===== src/rtl/fetch_stage_if.sv =====
// Instruction-memory fetch handshake between the fetch stage and instruction memory.
// The fetch stage is the master: it drives the request and address, memory returns ready/data.
interface fetch_stage_if;
    logic        imem_req;
    logic [15:0] imem_addr;
    logic        imem_ready;
    logic [15:0] imem_data;

    modport master (
        output imem_req,
        output imem_addr,
        input  imem_ready,
        input  imem_data
    );

    modport slave (
        input  imem_req,
        input  imem_addr,
        output imem_ready,
        output imem_data
    );
endinterface


===== src/rtl/fetch_stage.sv =====
// Instruction fetch stage: owns the PC and the IF/ID register, with a one-word hold
// buffer that parks a fetched word while decode stalls.
//
// state   | meaning
// --------+---------------------------------------------------------------
// FETCH   | requesting imem at pc; consume the word when imem_ready=1
// HOLD    | word parked in the hold buffer, waiting for stall to drop
// HALTED  | HLT reached; everything frozen until rst
module fetch_stage #(
    parameter logic [15:0] RESET_PC  = 16'h0000,
    parameter logic [15:0] NOP_INSTR = 16'h0000
) (
    input  logic                 clk,
    input  logic                 rst,
    input  logic [15:0]          next_pc,
    input  logic                 redirect,
    input  logic [15:0]          redirect_pc,
    input  logic                 stall,
    input  logic                 halt,
    fetch_stage_if.master        imem,
    output logic [15:0]          pc,
    output logic [15:0]          if_id_instr,
    output logic [15:0]          if_id_pc,
    output logic [15:0]          if_id_pc2,
    output logic                 if_id_valid,
    output logic                 halted
);

    typedef enum logic [1:0] {
        S_FETCH  = 2'd0,
        S_HOLD   = 2'd1,
        S_HALTED = 2'd2
    } state_t;

    state_t      state_q, state_d;
    logic [15:0] pc_q, pc_d;
    logic [15:0] instr_q, instr_d;
    logic [15:0] ipc_q, ipc_d;
    logic [15:0] ipc2_q, ipc2_d;
    logic        valid_q, valid_d;
    logic        halted_q, halted_d;
    logic [15:0] hold_instr_q, hold_instr_d;
    logic [15:0] hold_pc_q, hold_pc_d;

    always_ff @(posedge clk) begin
        if (rst) begin
            state_q      <= S_FETCH;
            pc_q         <= RESET_PC;
            instr_q      <= NOP_INSTR;
            ipc_q        <= 16'h0000;
            ipc2_q       <= 16'h0000;
            valid_q      <= 1'b0;
            halted_q     <= 1'b0;
            hold_instr_q <= 16'h0000;
            hold_pc_q    <= 16'h0000;
        end else begin
            state_q      <= state_d;
            pc_q         <= pc_d;
            instr_q      <= instr_d;
            ipc_q        <= ipc_d;
            ipc2_q       <= ipc2_d;
            valid_q      <= valid_d;
            halted_q     <= halted_d;
            hold_instr_q <= hold_instr_d;
            hold_pc_q    <= hold_pc_d;
        end
    end

    always_comb begin
        state_d      = state_q;
        pc_d         = pc_q;
        instr_d      = instr_q;
        ipc_d        = ipc_q;
        ipc2_d       = ipc2_q;
        valid_d      = valid_q;
        halted_d     = halted_q;
        hold_instr_d = hold_instr_q;
        hold_pc_d    = hold_pc_q;

        if (state_q != S_HALTED) begin
            if (halt) begin
                state_d      = S_HALTED;
                halted_d     = 1'b1;
                valid_d      = 1'b0;
                instr_d      = NOP_INSTR;
                hold_instr_d = 16'h0000;
                hold_pc_d    = 16'h0000;
            end else if (redirect) begin
                // Late-resolved branch: any word arriving this cycle belongs to the wrong path.
                state_d      = S_FETCH;
                pc_d         = redirect_pc;
                valid_d      = 1'b0;
                instr_d      = NOP_INSTR;
                hold_instr_d = 16'h0000;
                hold_pc_d    = 16'h0000;
            end else if (state_q == S_FETCH) begin
                if (imem.imem_ready && !stall) begin
                    instr_d = imem.imem_data;
                    ipc_d   = pc_q;
                    ipc2_d  = pc_q + 16'd2;
                    valid_d = 1'b1;
                    pc_d    = next_pc;
                end else if (imem.imem_ready) begin
                    hold_instr_d = imem.imem_data;
                    hold_pc_d    = pc_q;
                    state_d      = S_HOLD;
                end else if (!stall) begin
                    valid_d = 1'b0;
                    instr_d = NOP_INSTR;
                end
            end else if (!stall) begin
                // pc still equals hold_pc here, so next_pc is the successor of the parked word.
                instr_d = hold_instr_q;
                ipc_d   = hold_pc_q;
                ipc2_d  = hold_pc_q + 16'd2;
                valid_d = 1'b1;
                pc_d    = next_pc;
                state_d = S_FETCH;
            end
        end
    end

    assign imem.imem_req  = (state_q == S_FETCH);
    assign imem.imem_addr = pc_q;
    assign pc             = pc_q;
    assign if_id_instr    = instr_q;
    assign if_id_pc       = ipc_q;
    assign if_id_pc2      = ipc2_q;
    assign if_id_valid    = valid_q;
    assign halted         = halted_q;

endmodule


===== src/flat_wrapper.sv =====
// flat-port wrapper written by rule: the top's interface ports become plain ports
module fetch_stage_flat 
#(
    parameter logic [15:0] RESET_PC  = 16'h0000,
    parameter logic [15:0] NOP_INSTR = 16'h0000
)
  (clk, rst, next_pc, redirect, redirect_pc, stall, halt, pc, if_id_instr, if_id_pc, if_id_pc2, if_id_valid, halted, imem_imem_req, imem_imem_addr, imem_imem_ready, imem_imem_data);
  fetch_stage_if imem_i ();
  input  logic clk;
  input  logic rst;
  input  logic [15:0] next_pc;
  input  logic redirect;
  input  logic [15:0] redirect_pc;
  input  logic stall;
  input  logic halt;
  output logic [15:0] pc;
  output logic [15:0] if_id_instr;
  output logic [15:0] if_id_pc;
  output logic [15:0] if_id_pc2;
  output logic if_id_valid;
  output logic halted;
  output wire logic [$bits(imem_i.imem_req)-1:0] imem_imem_req;
  output wire logic [$bits(imem_i.imem_addr)-1:0] imem_imem_addr;
  input wire logic [$bits(imem_i.imem_ready)-1:0] imem_imem_ready;
  input wire logic [$bits(imem_i.imem_data)-1:0] imem_imem_data;
  assign imem_imem_req = imem_i.imem_req;
  assign imem_imem_addr = imem_i.imem_addr;
  assign imem_i.imem_ready = imem_imem_ready;
  assign imem_i.imem_data = imem_imem_data;
  fetch_stage #(.RESET_PC(RESET_PC), .NOP_INSTR(NOP_INSTR)) u_core (.clk(clk), .rst(rst), .next_pc(next_pc), .redirect(redirect), .redirect_pc(redirect_pc), .stall(stall), .halt(halt), .imem(imem_i), .pc(pc), .if_id_instr(if_id_instr), .if_id_pc(if_id_pc), .if_id_pc2(if_id_pc2), .if_id_valid(if_id_valid), .halted(halted));
endmodule

===== config.mk =====
export PLATFORM = ihp-sg13g2
export DESIGN_NAME = fetch_stage_flat
export DESIGN_NICKNAME = d
export VERILOG_FILES = /design/src/rtl/fetch_stage_if.sv /design/src/rtl/fetch_stage.sv /design/src/flat_wrapper.sv
export SDC_FILE = /design/constraint.sdc
export NUM_CORES = 1
export LEC_CHECK = 0
export BUFFER_PORTS_ARGS = -buffer_cell sg13g2_buf_2
export CORE_UTILIZATION = 37
export DETAILED_ROUTE_END_ITERATION = 10
export GPL_TIMING_DRIVEN = 0
export PLACE_DENSITY = 0.61
export SLEW_MARGIN = 10
export SYNTH_ARGS = -nofsm -noshare
export SYNTH_HDL_FRONTEND = slang
export SYNTH_SLANG_ARGS = --single-unit

===== constraint.sdc =====
create_clock -name clk -period 1.4 [get_ports clk]
set_input_delay 0.07 -clock clk [delete_from_list [all_inputs] [get_ports clk]]
set_output_delay 0.07 -clock clk [all_outputs]
set_load 0.02 [all_outputs]

# After elaboration in Yosys (flattened, before gate mapping)
# Cells that the tools add are included.
# classes
eq_ne	11
bitwise	2
reduce_logical	11
n_mux	40
addsub	2
# ops
cell	n
16-bit two-way mux	27
16-bit by 2-bit adder with 16-bit output, second input constant	2
4-bit AND reduction	4
2-bit two-way mux	6
1-bit two-way mux	7
3-bit by 2-bit inequality test with 1-bit output, second input constant	2
3-bit nonzero test	2
5-bit by 2-bit inequality test with 1-bit output, second input constant	1
5-bit by 4-bit inequality test with 1-bit output, second input constant	1
5-bit AND reduction	1
2-bit by 1-bit inequality test with 1-bit output, second input constant	2
4-bit by 2-bit inequality test with 1-bit output, second input constant	1
4-bit by 3-bit inequality test with 1-bit output, second input constant	1
4-bit inequality test, second input constant	1
3-bit inequality test, second input constant	1
2-bit zero test	1
2-bit inequality test, second input constant	1
1-bit NOT	2
2-bit AND reduction	1
1-bit logical AND	1
1-bit zero test	1
# totals
in_bits	54
register_bits	100
output_inout_bits	83
elab_cells	75

# Logic depth before layout (Yosys ltp)
# Gate-level depths: netlist (run 1).
# depth
depth_word	6
depth_mapped	10

# Least setup slack after synthesis (run 1)
# No wires, ideal clock.
# synth_path
kind	register to register
start	register u_core.state_q[1]
end	register u_core.ipc2_q[10], in the netlist u_core.if_id_pc2[10]
stages_incl_launch_ff	10
required_time_ns	1.279
period_less_slack_ns	1.245
t_arrival_ns	1.124
setup_time_ns	0.121
path_slack_ns	0.155
cell_sequence	dfrbpq_1 -> or2_1 -> buf_8 -> inv_2 -> buf_4 -> buf_4 -> mux2_1 -> nor2_1 -> nand4_1 -> nand3_1
# synth_between
elab_chain_cells	3
word_cells_on_any_way	6
# synth_lines
item	line	source
from (decl)	fetch_stage.sv:35	state_t state_q, state_d;
from (signal assigned)	fetch_stage.sv:57	state_q <= state_d;
2-bit zero test *	-	
net imem_imem_req	flat_wrapper.sv:22	output wire logic [$bits(imem_i.imem_req)-1:0] imem_imem_req;
2-bit by 1-bit inequality test with 1-bit output (no line)	-	
5-bit AND reduction (no line)	-	
to (signal assigned)	fetch_stage.sv:61	ipc2_q <= ipc2_d;
to (decl)	fetch_stage.sv:39	logic [15:0] ipc2_q, ipc2_d;
# The timed path passes the listed nets; every way through them passes the cells marked *.
# A chain may end at the register's enable or synchronous reset.

# Worst setup path after layout (run 1)
# layout_path
start	register u_core.state_q[0]
end	register u_core.ipc2_q[13], in the netlist u_core.if_id_pc2[13]
# layout_between
elab_chain_cells	3
word_cells_on_any_way	6
# layout_lines
item	line	source
2-bit zero test	fetch_stage.sv:96	end else if (state_q == S_FETCH) begin
2-bit by 1-bit inequality test with 1-bit output (no line)	-	
5-bit AND reduction (no line)	-	
# Several ways; a longest one is shown, not always the timed one.

==> flow_summary.toml, run 1 <==
[power]
p_switching_mw = 1.28
pwr-share-clk_pct = 36.2
p_per_area_mw_per_mm2 = 537
power_frac_seq_pct = 54.5
power_mw = 7.24
p_int_mw = 5.95
switching_share_pct = 17.7
combPwrFrac_pct = 9.3
power.leakage_nw = 828
vdd_ir_drop_max_mv = 16.1

[grt]
grt_max_degree = 17
grt_pass1_wl_mm = 36.9
antenna_found_initial = 0
grt_pass1_vias = 5365
grt_overflow = 0
gr-usage-all-layers_pct = 8.52

[final_layout]
syn_to_final_growth_pct = 40.0
diodes = 0
fillers = 1524
final_layout_size_suffix_gt1_share_pct = 22.6
multi_input_area_mm2 = 0.00405
register_area_mm2 = 0.00485
final_core_util_pct = 52.7
final_cells = 937
layout.nets = 980

[route]
first_pass_iters = 4
drc = 0
wl_mm = 24.3
dr.first_iter.drc_count = 201
via_per_inst = 5.40
drtAntennaViolNets = 0
wl_per_cell_um = 26.0
vias = 5061

[sta]
fmax_mhz = 730
slew_headroom_pct = 89.8
drv_fanout = 1
fin_skew_ns = 0.00776
slew_viol_final = 0
finalSetupViolations = 0
hold_viol = 0
rsz0062_at_grt = "true"
min_period_ns = 1.37
worstMarginPinSlew_ns = 0.256
post-route-period-util_pct = 97.8

[synthesis]
synthTopCellsByArea = "dfrbpq_1 (50%), mux2_1 (7.7%), nor2_1 (5.7%)"
ys_seq_area_share_pct = 50.4
synthMuxAreaShare_pct = 7.74
syn_inst = 597
synth-xor-area-share_pct = 0.604
synth-simple-area-share_pct = 21.8
synth_compound_area_share_pct = 11.7
yosys_most_used_dff = "dfrbpq_1"
synth_area_mm2 = 0.00962
synth_comb_area_leader = "simple AND/OR/NAND/NOR gates"
avgSynthCellArea_um2 = 16.1
synth_top_area_share_pct = 50.4
synth-seq-cells = 99
synth_cell_types = 32
yosysTopAreaCell = "dfrbpq_1"
yosysWarnings = 1

[min_path]
hp-class = "input pin to flop"

[critical_path]
critical_path_required_ns = 1.58
crit_type = "flop to flop"
crit_arrival_ns = 1.55
crit_fanout = 8
cp-start-kind = "flop"
end_kind = "flop"

[clock_tree]
h-tree-depth = 4
cts_tree = "built"
cts_sinks = 99
cts-root-buf = "buf_8"
clock_latency_ns = 0.30
cts_buffers = 17
clock_path_buffers = 2
clk_pin_slew_ns = 0.03

[floorplan]
num_io_pins = 137
core_mm2 = 0.0255
rows = 42
die_area_mm2 = 0.0385
initial_core_util_pct = 37.7
tap_cells = 0
die_w_um = 196
fp.dieH_um = 196

[run]
maxCapViolCount = 0

[place]
place_inst = 870
numPortBuffers = 134
gp_congestion = 0.525
place_hpwl_mm = 19.1

[outcome]
violations = "fanout limit"
outcome = "complete, but fails checks"
## power groups by stage
stage                     clock network (mW)  registers, mW  logic, mW
final                                   2.62           3.94      0.672
after global routing                    2.79           3.95      0.734
after CTS                               2.68           3.94      0.646
after detailed placement                   0           3.98      0.574
after global placement                     0           3.98      0.539
after floorplan                            0           3.99      0.313
## worst paths after layout
check / startpoint / to / slack (ns) / depth (start not counted)
setup / recovery: u_core.state_q[0] / u_core.if_id_pc2[13] / 0.03 / 9
hold / removal: imem_imem_ready / u_core.state_q[0] / 0.04 / 3
setup reg to reg: u_core.state_q[0] / u_core.if_id_pc2[13] / 0.03 / 9
hold reg to reg: u_core.halted / u_core.halted / 0.29 / 2
## state kept, by name (all words and copies together), names as in the netlist
register,flops
u_core.if_id_valid,1
u_core.if_id_instr,16
u_core.halted,1
u_core.state_q,2
u_core.hold_pc_q,16
u_core.if_id_pc,15
u_core.hold_instr_q,16
u_core.imem.imem_addr,16
u_core.if_id_pc2,16
## metal layers
metal / wire, um / vias up / track usage (%)
Metal1: - / 2694 / -
Metal2: 12700 / 2270 / 21.1
Metal3: 10700 / 95 / 13.8
Metal4: 852 / 2 / 0
Metal5: 47 / - / 0
## layout make-up
cell class	instances	share of cell area [%]
tie	99	5.34
buffer	65	4.87
timing repair buffer	214	16.4
multi-input combinational	404	30.1
clock buffer	17	5.57
clock inverter	13	0.526
sequential	99	36.1
inverter	26	1.15
## logic make-up after synthesis
family / after synthesis
AO/OA/AOI/OAI: 112
XOR/XNOR: 4
buffers and inverters: 93
flip-flops: 99
multiplexers: 41
other: 1
AND/OR/NAND/NOR: 247
## cell usage in the layout (no fill, tap or decap), types with 39 or more instances in the layout
master,count
a21oi_1,39
a22oi_1,39
buf_1,83
buf_2,157
dfrbpq_1,97
mux2_1,40
nand2_1,56
nand3_1,53
nor2_1,71
tiehi,99
## per-stage QoR
stage / hold WS (ns) / TNS (ns) / area (um^2) / worst slack (ns)
6_report: 0.0402 / 0 / 13500 / 0.0305
5_1_grt: 0.0224 / -0.0696 / 13500 / -0.0187
4_1_cts: 0.0210 / 0 / 13200 / 0.00158
3_5_place_dp: 0.260 / -31.84 / 11800 / -0.731
3_3_place_gp: 0.258 / -0.107 / 11500 / -0.0330
2_1_floorplan: 0.184 / 0 / 10300 / 0.155
## what timing repair did
item | in CTS | in global routing
resized for setup | 38 | 22
setup buffers | 10 | 12
endpoints found under the hold margin | 19 | 0
pin swaps | 10 | 11
endpoints found under the setup margin | 71 | 62
hold buffers | 18 | 0
## cells in the mapped netlist, types with 2 or more instances
master	count
buf_8	2
a22oi_1	39
a21oi_1	40
nor2_1	75
nand3_1	53
nand2_1	57
nand3b_1	2
buf_2	15
nand4_1	9
nor3_1	19
or3_1	3
xnor2_1	4
buf_4	7
mux2_1	41
and2_1	15
nor2b_1	2
dfrbpq_1	99
a21o_1	9
inv_1	25
nor3_2	2
o21ai_1	23
buf_1	43
and3_1	2
and4_1	3
## worst max-delay path, stage by stage (launching register included)
cell and delay (ns):
dfrbpq_2 0.19, or2_2 0.17, buf_2 0.10, mux2_1 0.13
buf_4 0.09, nor3_2 0.16, buf_8 0.11, buf_4 0.10
nand4_1 0.12, nand3_1 0.07
Power figures use the tool's default switching activity.
==> run 2, diff against run 1 <==
Settings changed: ABC_CLOCK_PERIOD_IN_PS set to 1400, BUFFER_PORTS_ARGS -buffer_cell sg13g2_buf_2 to -buffer_cell sg13g2_buf_4, CORE_MARGIN set to 18.
==> run 2 against run 1 <==
Effect of this change:
- the flow still finishes with violations (fanout limit)
- critical path depth down 1
- sequential power about the same
- clock skew up 0.0057 ns
==> flow_summary.toml, run 2 (synthesized netlist as in run 1, its figures left out) <==
[critical_path]
cp_top_family = "simple AND/OR/NAND/NOR gates"
crit_fanout = 5
end_kind = "flop"
crit_arrival_ns = 1.57
ff2ff_path_depth = 8
critical_path_required_ns = 1.59
cp-start-kind = "flop"
cp_cell_sequence = "or2_1 > buf_1 > mux2_1 > buf_4 > nor3_2 > buf_2 > a21o_1 > nand3_1"
cp.buffers_inverters = 3
crit_type = "flop to flop"
path_depth = 8
slowest_stage = "nor3_2"
max_stage_delay_ns = 0.21

[outcome]
violations = "fanout limit"
outcome = "complete, but fails checks"

[clock_tree]
cts_buffers = 17
h-tree-depth = 4
cts-root-buf = "buf_8"
clock_latency_ns = 0.31
clock_path_buffers = 2
cts_tree = "built"
cts_sinks = 99
clk_pin_slew_ns = 0.03

[floorplan]
tap_cells = 0
die_area_mm2 = 0.0389
core_mm2 = 0.0255
num_io_pins = 137
fp.dieH_um = 197
initial_core_util_pct = 37.7
rows = 42
die_w_um = 197

[sta]
fmax_mhz = 721
tns_ns = 0
hold_viol = 0
slew_headroom_pct = 89.5
fin_skew_ns = 0.0134
post-route-period-util_pct = 99.1
min_period_ns = 1.39
worstMarginPinSlew_ns = 0.263
drv_fanout = 1
finalSetupViolations = 0
slew_viol_final = 0
hold_slack_ns = 0.0706
rsz0062_at_grt = "true"

[place]
place_inst = 870
place_hpwl_mm = 20.1
numPortBuffers = 134
gp_congestion = 0.526

[min_path]
holdPathStages = 4
hp-class = "input pin to flop"

[final_layout]
final_layout_size_suffix_gt1_share_pct = 22.4
mostFrequentLayoutCell = "buf_4"
final_cells = 939
final_core_util_pct = 55.6
final_cell_mix = "buf_4 (145), tiehi (99), dfrbpq_1 (97)"
syn_to_final_growth_pct = 47.5
diodes = 0
layout.nets = 982

[grt]
grt_pass1_wl_mm = 38.5
grt_overflow = 0
antenna_found_initial = 0
gr-usage-all-layers_pct = 8.76
grt_max_degree = 17
grt_pass1_vias = 5371

[route]
wl_per_cell_um = 26.7
dr.first_iter.drc_count = 317
drtAntennaViolNets = 0
vias = 5125
wl_mm = 25.0
via_per_inst = 5.46
first_pass_iters = 4
drc = 0

[power]
power.leakage_nw = 814
p_per_area_mw_per_mm2 = 516
vdd_ir_drop_max_mv = 6.19
power_mw = 7.32

[run]
maxCapViolCount = 0
-- run 2: area by class of cell --
class | count | area (um^2)
Clock buffer | 17 | 749
Fill cell | 1418 | 11300
Multi-Input combinational cell | 404 | 4050
Inverter | 26 | 154
Buffer | 64 | 617
Tie cell | 99 | 719
Timing Repair Buffer | 217 | 2970
Clock inverter | 13 | 70.8
Sequential cell | 99 | 4850
-- run 2: timing repair --
action | in CTS | in global routing
resized for setup | 40 | 22
endpoints found under the setup margin | 71 | 62
pin swaps | 11 | 10
hold endpoints to repair | 19 | 0
hold buffers | 19 | 0
setup buffers | 13 | 10
-- run 2: final timing paths --
path	endpoint	start	slack [ns]
setup reg to reg	u_core.if_id_pc2[10]	u_core.state_q[1]	0.01
hold reg to reg	u_core.hold_instr_q[1]	u_core.hold_instr_q[1]	0.30
setup / recovery	u_core.if_id_pc2[10]	u_core.state_q[1]	0.01
hold / removal	u_core.imem.imem_addr[1]	next_pc[1]	0.07
-- run 2: power breakdown --
part,switching (mW),internal [mW]
registers,0.0383,3.91
clock network,0.902,1.74
logic,0.368,0.366
-- run 2: layer usage --
layer   track usage, %  up-vias  routed length (um)  part of all wire [%]
Metal5               0        -                   0                     0
Metal2            22.8     2325               13700                    55
Metal1               -     2695                   -                     -
Metal3            13.3      105               10600                    42
Metal4          0.0457        0                 691                   2.8
-- run 2: metrics by stage --
step                setup WS, ns  instance area (um^2)
global route             -0.0376                 14200
floorplan                  0.155                 10300
finish                    0.0128                 14200
global placement         -0.0230                 12300
detailed placement        -0.741                 12600
CTS                     -0.00991                 14000
-- run 2: worst register-to-register path, stage delays in order, from the launching register on --
cell and delay [ns]:
dfrbpq_2 0.19, or2_1 0.13, buf_1 0.14, mux2_1 0.19
buf_4 0.10, nor3_2 0.21, buf_2 0.16, a21o_1 0.11
nand3_1 0.06
